[src/rtl/dmem_arbiter.sv]
// Two-port round-robin arbiter/sequencer in front of a single-port data memory.
// Each access runs IDLE -> ACCESS -> RESP, giving one access every three cycles.
module dmem_arbiter #(
  parameter int unsigned WL = 32
) (
  input  logic          clk,
  input  logic          rst_n,
  input  logic          c_req,
  input  logic          c_we,
  input  logic [WL-1:0] c_addr,
  input  logic [WL-1:0] c_wdata,
  output logic          c_gnt,
  output logic          c_rvalid,
  output logic [WL-1:0] c_rdata,
  input  logic          d_req,
  input  logic          d_we,
  input  logic [WL-1:0] d_addr,
  input  logic [WL-1:0] d_wdata,
  output logic          d_gnt,
  output logic          d_rvalid,
  output logic [WL-1:0] d_rdata,
  output logic          mem_we,
  output logic [WL-1:0] mem_addr,
  output logic [WL-1:0] mem_wdata,
  input  logic [WL-1:0] mem_rdata,
  output logic          busy
);

  typedef enum logic [1:0] {
    IDLE   = 2'd0,
    ACCESS = 2'd1,
    RESP   = 2'd2
  } state_e;

  state_e        state_q, state_d;
  logic          prio_q, prio_d;     // 0 favours C, 1 favours D
  logic          id_q, id_d;         // latched winner: 0 = C, 1 = D
  logic          we_q, we_d;
  logic [WL-1:0] addr_q, addr_d;
  logic [WL-1:0] wdata_q, wdata_d;
  logic          c_gnt_q, c_gnt_d;
  logic          d_gnt_q, d_gnt_d;
  logic          c_rvalid_q, c_rvalid_d;
  logic          d_rvalid_q, d_rvalid_d;
  logic [WL-1:0] c_rdata_q, c_rdata_d;
  logic [WL-1:0] d_rdata_q, d_rdata_d;
  logic          mem_we_q, mem_we_d;
  logic          busy_q, busy_d;
  logic          win_d;

  // Next-state, command latching and response capture.
  always_comb begin
    state_d    = state_q;
    prio_d     = prio_q;
    id_d       = id_q;
    we_d       = we_q;
    addr_d     = addr_q;
    wdata_d    = wdata_q;
    c_gnt_d    = 1'b0;
    d_gnt_d    = 1'b0;
    c_rvalid_d = 1'b0;
    d_rvalid_d = 1'b0;
    c_rdata_d  = c_rdata_q;
    d_rdata_d  = d_rdata_q;
    mem_we_d   = 1'b0;
    win_d      = ~(c_req & (~d_req | ~prio_q));

    unique case (state_q)
      IDLE: begin
        if (c_req | d_req) begin
          id_d     = win_d;
          we_d     = win_d ? d_we    : c_we;
          addr_d   = win_d ? d_addr  : c_addr;
          wdata_d  = win_d ? d_wdata : c_wdata;
          c_gnt_d  = ~win_d;
          d_gnt_d  = win_d;
          prio_d   = ~win_d;
          mem_we_d = win_d ? d_we : c_we;
          state_d  = ACCESS;
        end
      end
      ACCESS: begin
        // Capture for reads and writes alike; only the winner's register moves.
        if (id_q) begin
          d_rdata_d  = mem_rdata;
          d_rvalid_d = 1'b1;
        end else begin
          c_rdata_d  = mem_rdata;
          c_rvalid_d = 1'b1;
        end
        state_d = RESP;
      end
      RESP:    state_d = IDLE;
      default: state_d = IDLE;
    endcase

    busy_d = (state_d != IDLE);
  end

  always_ff @(posedge clk or negedge rst_n) begin
    if (!rst_n) begin
      state_q    <= IDLE;
      prio_q     <= 1'b0;
      id_q       <= 1'b0;
      we_q       <= 1'b0;
      addr_q     <= '0;
      wdata_q    <= '0;
      c_gnt_q    <= 1'b0;
      d_gnt_q    <= 1'b0;
      c_rvalid_q <= 1'b0;
      d_rvalid_q <= 1'b0;
      c_rdata_q  <= '0;
      d_rdata_q  <= '0;
      mem_we_q   <= 1'b0;
      busy_q     <= 1'b0;
    end else begin
      state_q    <= state_d;
      prio_q     <= prio_d;
      id_q       <= id_d;
      we_q       <= we_d;
      addr_q     <= addr_d;
      wdata_q    <= wdata_d;
      c_gnt_q    <= c_gnt_d;
      d_gnt_q    <= d_gnt_d;
      c_rvalid_q <= c_rvalid_d;
      d_rvalid_q <= d_rvalid_d;
      c_rdata_q  <= c_rdata_d;
      d_rdata_q  <= d_rdata_d;
      mem_we_q   <= mem_we_d;
      busy_q     <= busy_d;
    end
  end

  assign c_gnt     = c_gnt_q;
  assign d_gnt     = d_gnt_q;
  assign c_rvalid  = c_rvalid_q;
  assign d_rvalid  = d_rvalid_q;
  assign c_rdata   = c_rdata_q;
  assign d_rdata   = d_rdata_q;
  assign mem_we    = mem_we_q;
  assign mem_addr  = addr_q;
  assign mem_wdata = wdata_q;
  assign busy      = busy_q;

endmodule

[config.mk]
export PLATFORM = ihp-sg13g2
export DESIGN_NAME = dmem_arbiter
export DESIGN_NICKNAME = d
export VERILOG_FILES = /design/src/rtl/dmem_arbiter.sv
export SDC_FILE = /design/constraint.sdc
export NUM_CORES = 1
export LEC_CHECK = 0
export ABC_AREA = 1
export BUFFER_PORTS_ARGS = -buffer_cell sg13g2_buf_4
export CORE_MARGIN = 25
export CORE_UTILIZATION = 30
export CTS_BUF_LIST = sg13g2_buf_4
export CTS_CLUSTER_DIAMETER = 150
export DETAILED_ROUTE_END_ITERATION = 7
export RECOVER_POWER = 100
export SYNTH_ARGS = -nofsm -noshare
export SYNTH_HDL_FRONTEND = slang
export SYNTH_SLANG_ARGS = --single-unit
[constraint.sdc]
create_clock -name clk -period 1.9 [get_ports clk]
set_clock_uncertainty 0.15 [all_clocks]
set_input_delay 0.19 -clock clk [delete_from_list [all_inputs] [get_ports clk]]
set_output_delay 0.19 -clock clk [all_outputs]
set_load 0.1 [all_outputs]
==> impl_metrics.tcl, run 1 <==
set metrics [dict create \
    status "complete, but fails checks" \
    violations "max-fanout violations" \
    die_x_um 251.3 \
    ant_nets 0 \
    max_stage_delay_ns 0.38 \
    grt_pass1_wl_mm 56.44 \
    path_common_cell "nand2_1" \
    tns_ns 0 \
    first_iter_violations 420 \
    synth_seq_cells 138 \
    drc_errors 0 \
    hold_slack_ns 0.1089 \
    diodes 0 \
    clk_pin_slew_ns 0.04 \
    antenna_found_initial 0 \
    fp-row-count 52 \
    synth_cell_types 14 \
    cts_buffers 49 \
    yosysSeqAreaShare_pct 55.60 \
    max_freq_mhz 566.3 \
    crit_fanout 8 \
    rsz0062_at_grt "false" \
    vias 7064 \
    avgSynthCellArea_um2 16.06 \
    power.leakage_nw 1435 \
    postCtsSetupRepairBufs 0 \
    cts_max_path_buffers 3 \
    dr.pass1.iters 4 \
    drv_fanout 1 \
    post-route-util_pct 47.61 \
    cts_hold_buf 166 \
    synthTopCellsByArea "dfrbpq_1 56%, nand2_1 18%, nand3_1 6.3%" \
    grt_max_degree 17 \
    report.final.slew_viol_count 0 \
    start_util_pct 30.83 \
    n_tap_cell 0 \
    place_congestion 0.5457 \
    grt_pass1_vias 7370 \
    wl_per_cell_um 28.80 \
    synthesis.instances 757 \
    crit_chain "dlygate4sd3_1 -> buf_4 -> nand2_2 -> nand2_1 -> buf_4 -> buf_1 -> nand2_1 -> nand2_1 -> dlygate4sd3_1 -> nand2_1 -> nand2_1" \
    p_per_area_nw_per_um2 854.4 \
    maxCapViolCount 0 \
    post-route-period-util_pct 92.94 \
    synth_top_area_share_pct 55.60 \
    dieArea_um2 63160 \
    place_hpwl_mm 30.00 \
    areaGrowthSynthToFinish_pct 54.44 \
    insertion_delay_ns 0.38 \
    cp_slowest_cell "dlygate4sd3_1" \
    wl_mm 38.30 \
    overflow 0 \
    ir_drop_uv 26160 \
    required_ns 2.01 \
    io_buffers 299 \
    io_pins 300 \
    arrival_ns 1.88 \
    grt_util_all_layers_pct 7.992 \
    h-tree-depth 5 \
    hp-class "register to register" \
    drive_above_1_share_pct 18.65 \
    yosysWarningCount 1 \
    criticalPathCategory "input port to register" \
    post-route-min-period_ns 1.766 \
    yosysTopAreaCell "dfrbpq_1" \
    timing.slew.headroom_pct 79.84 \
    cts_tree "built" \
    syn-cell-area_um2 12160 \
    core_um2 39440 \
    tightestPinTransition_ns 0.5055 \
    cts_root_buf "buf_4" \
    via_per_inst 5.311 \
    die_h_um 251.3 \
    nNetsFinal 1488 \
    cp-end-kind "register" \
    cts_resized 0 \
    final-setup-viol-count 0 \
    clkSinkCount 138 \
    hold_violations 0 \
    syn_nets 923 \
    cp-start-kind "input port" \
]
==> registers in the layout, summed over array words and instances (netlist names), 2 cells and up <==
signal / cells
state_q: 2
c_rdata: 32
d_rdata: 32
mem_wdata: 32
mem_addr: 32
==> cells in the mapped netlist <==
cell type  instances
a21oi_1            2
buf_16             6
buf_2             21
buf_4              9
buf_8             14
dfrbpq_1         138
inv_1             59
inv_4              2
nand2_1          299
nand2_2           33
nand2b_1          21
nand3_1           84
nor2_2             3
o21ai_1           66
==> worst max-delay path: cells and delay by family <==
family | cells | cell delay (ns)
and+or+nand+nor | 6 | 0.49
buffers and inverters | 5 | 1.20
==> final timing paths <==
| kind | startpoint | end | slack (ns) | cells past startpoint |
|---|---|---|---|---|
| worst max register to register | prio_q$_DFFE_PN0P_ | mem_wdata[8]$_DFFE_PN0P_ | 0.17 | 9 |
| max in group asynchronous | rst_n | mem_wdata[29]$_DFFE_PN0P_ | 0.68 | 4 |
| worst min-delay path | state_q[1]$_DFF_PN0_ | busy$_DFF_PN0_ | 0.11 | 1 |
| worst min register to register | state_q[1]$_DFF_PN0_ | busy$_DFF_PN0_ | 0.11 | 1 |
| min in group asynchronous | rst_n | c_rdata[23]$_DFFE_PN0P_ | 0.42 | 2 |
| worst max-delay path | d_req | mem_wdata[8]$_DFFE_PN0P_ | 0.13 | 11 |
==> cell usage in the layout, fill, tap and decap left out <==
master and n:
a21oi_1 2, nor2_2 1, nor2_1 2, dfrbpq_1 138
inv_4 1, buf_2 2, inv_1 70, dlygate4sd3_1 166
buf_4 214, o21ai_1 66, nand2b_1 21, buf_1 231
nand2_1 302, nand2_2 30, nand3_1 84
==> through the flow <==
stage | power [mW] | cells | cell area, µm² | setup slack, ns
final | 16.04 | 1330 | 18780 | 0.1341
after global routing | 16.79 | 1330 | 18780 | 0.02856
after CTS | 17.12 | 1330 | 19790 | 0.1910
after detailed placement | 14.90 | 1105 | 16310 | 0.5063
after global placement | 14.84 | 1105 | 16310 | 0.5468
after floorplan | 12.62 | 757 | 12160 | 0.9361
==> kinds of logic (layout without fill, tap and decap cells) <==
family	after synthesis	count (layout)	share of synthesized area, %
flip-flops	138	138	55.60
AND/OR/NAND/NOR	440	440	28.91
buffers and inverters	111	684	10.42
AO/OA/AOI/OAI	68	68	5.074
==> layout make-up <==
type                            count  area (µm²)
Fill cell                        2365       20660
Timing Repair Buffer              564        6800
Sequential cell                   138        6760
Multi-Input combinational cell    508        4113
Clock buffer                       49       711.2
Inverter                           61       337.5
Clock inverter                     10       54.43
==> layer usage <==
metal | wire length, µm | track usage (%) | up-vias
Metal1 | - | - | 3613
Metal2 | 22770 | 21.95 | 3295
Metal3 | 14330 | 10.86 | 156
Metal4 | 1206 | 0.3997 | 0
Metal5 | 0 | 0 | -
==> where the power goes <==
part,total [mW],internal [mW],switching [mW]
combinational,8.00,1.65,6.35
sequential,6.29,5.85,0.444
clock,1.75,0.956,0.792
total,16.0,8.45,7.59
No activity file was read; power rests on OpenSTA's default activity.
==> run 2: changes to the inputs <==
--- a/config.mk
+++ b/config.mk
@@ -9,7 +9,7 @@
 export BUFFER_PORTS_ARGS = -buffer_cell sg13g2_buf_4
 export CORE_MARGIN = 25
 export CORE_UTILIZATION = 30
-export CTS_BUF_LIST = sg13g2_buf_4
+export CTS_BUF_LIST = sg13g2_buf_16
 export CTS_CLUSTER_DIAMETER = 150
 export DETAILED_ROUTE_END_ITERATION = 7
 export RECOVER_POWER = 100
==> run 2 against run 1 <==
  * The flow still finishes with violations (max-fanout violations)
  * Die area stayed put
  * Worst hold slack got worse by 0.095 ns
  * Maximum frequency down 0.83%
  * Register-to-register slack better by 0.09 ns
  * Clock power grew to 2.9 times the previous value
  * First-iteration DRC count is 4.5% higher
  * Cell area is 0.16% higher
  * Count of clock-buffer cells in the layout unchanged
  * Critical path type unchanged
  * Critical endpoint is now mem_wdata[30]$_DFFE_PN0P_
  * Largest power group unchanged
==> impl_metrics.tcl, run 2 (synthesized netlist as in run 1, its figures left out) <==
set metrics [dict create \
    dr.pass1.iters 5 \
    crit_fanout 7 \
    dp.cells 1105 \
    diodes 0 \
    cp-start-kind "input port" \
    post-route-period-util_pct 93.72 \
    fin_total_pwr_mw 18.97 \
    dieArea_um2 63160 \
    place_congestion 0.5457 \
    fp-row-count 52 \
    arrival_ns 1.80 \
    power.leakage_nw 1451 \
    cts_buffers 49 \
    grt_pass1_vias 7057 \
    final_area_um2 18810 \
    drive_above_1_share_pct 19.76 \
    path_delay_family "buffers and inverters" \
    criticalPathCategory "input port to register" \
    ir_drop_uv 21610 \
    nNetsFinal 1398 \
    grt_util_all_layers_pct 7.769 \
    vias 6650 \
    via_per_inst 5.363 \
    hold_depth 5 \
    clkSinkCount 138 \
    ant_nets 0 \
    fill_cells 2339 \
    report.final.slew_viol_count 0 \
    r2r_setup_slack_ns 0.26 \
    final.setup.worst_slack_ns 0.1193 \
    wl_mm 37.18 \
    cp-end-kind "register" \
    cts_max_path_buffers 3 \
    required_ns 1.92 \
    final_common_cell "nand2_1" \
    first_iter_violations 439 \
    status "complete, but fails checks" \
    hold_start "d_addr[24]" \
    clk_pin_slew_ns 0.02 \
    regArea_um2 6760 \
    grt_pass1_wl_mm 54.36 \
    place_hpwl_mm 30.00 \
    path_common_cell "nand2_1" \
    grt_max_degree 17 \
    h-tree-depth 5 \
    hold_violations 0 \
    rr_worst_depth 9 \
    start_util_pct 30.83 \
    die_h_um 251.3 \
    final_cell_mix "304 x nand2_1, 231 x buf_1, 165 x buf_4" \
    placed_area_um2 16310 \
    max_stage_delay_ns 0.38 \
    violations "max-fanout violations" \
    cts_tree "built" \
    cp_slowest_cell "dlygate4sd3_1" \
    post-route-min-period_ns 1.781 \
    timing.slew.headroom_pct 79.82 \
    rsz0062_at_grt "false" \
    crit_chain "dlygate4sd3_1 -> buf_4 -> nand2_2 -> nand2_2 -> buf_1 -> buf_1 -> nand2_1 -> nand2_1 -> dlygate4sd3_1 -> nand2_1 -> nand2_1" \
    multi_input_area_um2 4102 \
    post-route-util_pct 47.69 \
    postCtsSetupRepairBufs 0 \
    hp-class "input port to register" \
    final-setup-viol-count 0 \
    pre_cts_slack_ns 0.5063 \
    max_freq_mhz 561.6 \
    p_per_area_nw_per_um2 1009 \
    drv_fanout 1 \
    drc_errors 0 \
    io_buffers 299 \
    core_um2 39440 \
    cts_root_buf "buf_16" \
    die_x_um 251.3 \
    worst-path-buf-inv 5 \
    tightestPinTransition_ns 0.5059 \
    antenna_found_initial 0 \
    overflow 0 \
    insertion_delay_ns 0.28 \
    maxCapViolCount 0 \
    rr_endpoint "mem_wdata[30]$_DFFE_PN0P_" \
    n_tap_cell 0 \
    io_pins 300 \
    fin_cells 1240 \
    areaGrowthSynthToFinish_pct 54.69 \
    wl_per_cell_um 29.98 \
    tns_ns 0 \
    hold_end "mem_addr[24]$_DFFE_PN0P_" \
    rr_startpoint "prio_q$_DFFE_PN0P_" \
    hold_slack_ns 0.01431 \
]
run 2: changes by cell type in the layout (fill, tap and decap cells not counted):
cell,before,now
buf_16,0,49
dlygate4sd3_1,166,76
nor2_2,1,0
nor2_1,2,3
buf_4,214,165
nand2_1,302,304
nand2_2,30,28
run 2: cell type report:
type | instances | area share [%]
Clock buffer | 49 | 11.82
Clock inverter | 10 | 0.2894
Inverter | 61 | 1.794
Multi-Input combinational cell | 508 | 21.81
Sequential cell | 138 | 35.94
Timing Repair Buffer | 474 | 28.34
run 2: timing repair:
action	CTS	global route
endpoints found under the hold margin	103	0
hold buffers	76	0
resized for setup	0	0
run 2: worst reg2reg max path, stage delays in order (launching register included):
cell and delay [ns]:
dfrbpq_1 0.20, nand2_2 0.11, nand2_2 0.12, buf_1 0.17, buf_1 0.19, nand2_1 0.08
nand2_1 0.05, dlygate4sd3_1 0.38, nand2_1 0.05, nand2_1 0.03
run 2: report_power, final:
part,total (mW),internal (mW),switching (mW)
Sequential,6.31,5.87,0.444
Combinational,7.64,1.34,6.29
Clock,5.03,3.74,1.28
Total,19.0,11.0,8.02
run 2: worst max-delay path by stage:
stage / from / end / slack, ns / depth (start not counted)
floorplan: state_q[1]$_DFF_PN0_ / mem_wdata[17]$_DFFE_PN0P_ / 0.94 / 8
global placement: c_req / id_q$_DFFE_PN0P_ / 0.55 / 7
detailed placement: c_req / id_q$_DFFE_PN0P_ / 0.51 / 7
CTS: d_req / mem_addr[4]$_DFFE_PN0P_ / 0.12 / 11
global route: d_req / mem_addr[4]$_DFFE_PN0P_ / 0.01 / 11
finish: d_req / mem_wdata[30]$_DFFE_PN0P_ / 0.12 / 11
run 2: layer usage:
metal	track usage, %	routed length, µm	vias up	share of wire, %
Metal3	10.71	14040	138	38
Metal1	-	-	3431	-
Metal4	0.4548	1208	6	3.2
Metal2	21.08	21900	3075	59
Metal5	0	23	-	0.062
==> run 3: changes to the inputs <==
--- a/config.mk
+++ b/config.mk
@@ -9,7 +9,6 @@
 export BUFFER_PORTS_ARGS = -buffer_cell sg13g2_buf_4
 export CORE_MARGIN = 25
 export CORE_UTILIZATION = 30
-export CTS_BUF_LIST = sg13g2_buf_16
 export CTS_CLUSTER_DIAMETER = 150
 export DETAILED_ROUTE_END_ITERATION = 7
 export RECOVER_POWER = 100
==> run 3 against run 2 <==
  * The run still ends with max-fanout violations unresolved
  * Combinational power up 4.8%
  * Core utilization up 1.9 points
  * Sequential share of layout area down 1.4 points
  * Worst hold slack better by 0.020 ns
  * Power is 5.6% lower
  * Clock power is 29% lower
  * Cell area increased by 4.0%
  * Via count is 7.1% higher
  * Final cell count increased by 7.2%
  * Setup slack improved by 0.020 ns
  * Global-route usage rose by 0.30 points
  * Register-to-register slack lost 0.06 ns
==> impl_metrics.tcl, run 3 (synthesized netlist as in run 1, its figures left out) <==
set metrics [dict create \
    hold_depth 5 \
    placed_area_um2 16310 \
    final_area_um2 19560 \
    grt_pass1_wl_mm 56.75 \
    rr_worst_depth 8 \
    final-setup-viol-count 0 \
    hold_violations 0 \
    wl_metal2_mm 22.93 \
    core_um2 39440 \
    cp-end-kind "register" \
    final.setup.worst_slack_ns 0.1391 \
    wl_per_cell_um 29.02 \
    criticalPathCategory "input port to register" \
    cp-start-kind "input port" \
    crit_chain "dlygate4sd3_1 -> buf_4 -> nand2_2 -> nand2_2 -> buf_1 -> buf_1 -> nand2_1 -> nand2_1 -> dlygate4sd3_1 -> nand2_1 -> nand2_1" \
    path_common_cell "nand2_1" \
    maxCapViolCount 0 \
    first_iter_violations 433 \
    wl_mm 38.56 \
    ir_drop_uv 14360 \
    multi_input_area_um2 4121 \
    hold_start "c_req" \
    crit_fanout 8 \
    ant_nets 0 \
    final_common_cell "nand2_1" \
    post-route-min-period_ns 1.761 \
    via_per_inst 5.357 \
    io_buffers 299 \
    post-route-period-util_pct 92.68 \
    die_h_um 251.3 \
    fp-row-count 52 \
    insertion_delay_ns 0.36 \
    regArea_um2 6760 \
    io_pins 300 \
    h-tree-depth 5 \
    antenna_found_initial 0 \
    violations "max-fanout violations" \
    nNetsFinal 1487 \
    required_ns 1.99 \
    top_layer_used "Metal5" \
    clk_pin_slew_ns 0.03 \
    drv_fanout 1 \
    die_x_um 251.3 \
    tns_ns 0 \
    dr_wl_metal3_mm 14.36 \
    hp-class "input port to register" \
    arrival_ns 1.85 \
    grt_util_all_layers_pct 8.071 \
    clkSinkCount 138 \
    cts_tree "built" \
    final_cell_mix "301 x nand2_1, 231 x buf_1, 165 x dlygate4sd3_1, 165 x buf_4, 138 x dfrbpq_1" \
    place_hpwl_mm 30.00 \
    drc_errors 0 \
    rsz0062_at_grt "false" \
    fill_cells 2289 \
    r2r_setup_slack_ns 0.20 \
    grt_pass1_vias 7381 \
    postCtsSetupRepairBufs 0 \
    overflow 0 \
    start_util_pct 30.83 \
    pre_cts_slack_ns 0.5063 \
    p_per_area_nw_per_um2 915.5 \
    n_tap_cell 0 \
    tightestPinTransition_ns 0.5058 \
    power.leakage_nw 1417 \
    dr.pass1.iters 5 \
    cts_max_path_buffers 3 \
    dieArea_um2 63160 \
    diodes 0 \
    status "complete, but fails checks" \
    vias 7119 \
    timing.slew.headroom_pct 79.83 \
    max_stage_delay_ns 0.37 \
    grt_max_degree 17 \
    cts_buffers 49 \
    place_congestion 0.5457 \
    max_freq_mhz 567.9 \
    rr_startpoint "state_q[0]$_DFF_PN0_" \
    areaGrowthSynthToFinish_pct 60.84 \
    drive_above_1_share_pct 18.74 \
    report.final.slew_viol_count 0 \
    hold_end "c_gnt$_DFF_PN0_" \
    cts_root_buf "buf_8" \
    cp_slowest_cell "dlygate4sd3_1" \
    rr_endpoint "mem_addr[22]$_DFFE_PN0P_" \
    route.metal4.wl_mm 1.262 \
]
[run 3: cell count changes in the layout (fill, tap and decap cells not counted), sizes merged]
| cell | before | now |
|---|---|---|
| dlygate4sd3 | 76 | 165 |
[run 3: worst max-delay path by stage]
| stage | from | to | slack (ns) | cells after the start |
|---|---|---|---|---|
| 3_5_place_dp | c_req | id_q$_DFFE_PN0P_ | 0.51 | 7 |
| 6_report | d_req | mem_wdata[22]$_DFFE_PN0P_ | 0.14 | 11 |
| 2_1_floorplan | state_q[1]$_DFF_PN0_ | mem_wdata[17]$_DFFE_PN0P_ | 0.94 | 8 |
| 3_3_place_gp | c_req | id_q$_DFFE_PN0P_ | 0.55 | 7 |
| 4_1_cts | d_req | mem_addr[22]$_DFFE_PN0P_ | 0.16 | 9 |
| 5_1_grt | d_req | mem_wdata[22]$_DFFE_PN0P_ | 0.02 | 11 |
[run 3: cell type report]
| class | instances | share of cell area [%] |
|---|---|---|
| clock inverter | 10 | 0.2783 |
| sequential | 138 | 34.57 |
| multi-input combinational | 508 | 21.07 |
| inverter | 61 | 1.698 |
| clock buffer | 49 | 7.692 |
| timing repair buffer | 563 | 34.69 |
[run 3: through the flow]
step / power, mW / util [%] / hold slack [ns] / std cells
global placement: 14.84 / 41.36 / 0.1108 / 1105
CTS: 18.97 / 52.14 / 0.02487 / 1329
global route: 18.68 / 49.59 / 0.06252 / 1329
floorplan: 12.62 / - / 0.09794 / 757
detailed placement: 14.90 / 41.36 / 0.1106 / 1105
finish: 17.90 / 49.59 / 0.03423 / 1329
[run 3: repair_timing]
action	4_1_cts	5_1_grt
gates resized for setup	0	1
endpoints found under the setup margin	0	1
hold endpoints to repair	134	0
hold buffers	165	0
[run 3: worst max-delay path, delay by kind of cell]
kind | cells | cell delay (ns)
buffers and inverters | 5 | 1.21
AND/OR/NAND/NOR | 6 | 0.45
[run 3: power by group]
part	total, mW	internal (mW)	switching, mW
Clock	3.59	2.51	1.08
Sequential	6.31	5.86	0.448
Combinational	8.01	1.65	6.36
[run 3: per-layer routing]
layer	vias to the layer above	GRT usage, %
Metal1	3615	-
Metal2	3348	22.36
Metal5	-	0
Metal4	4	0.3170
Metal3	152	10.88
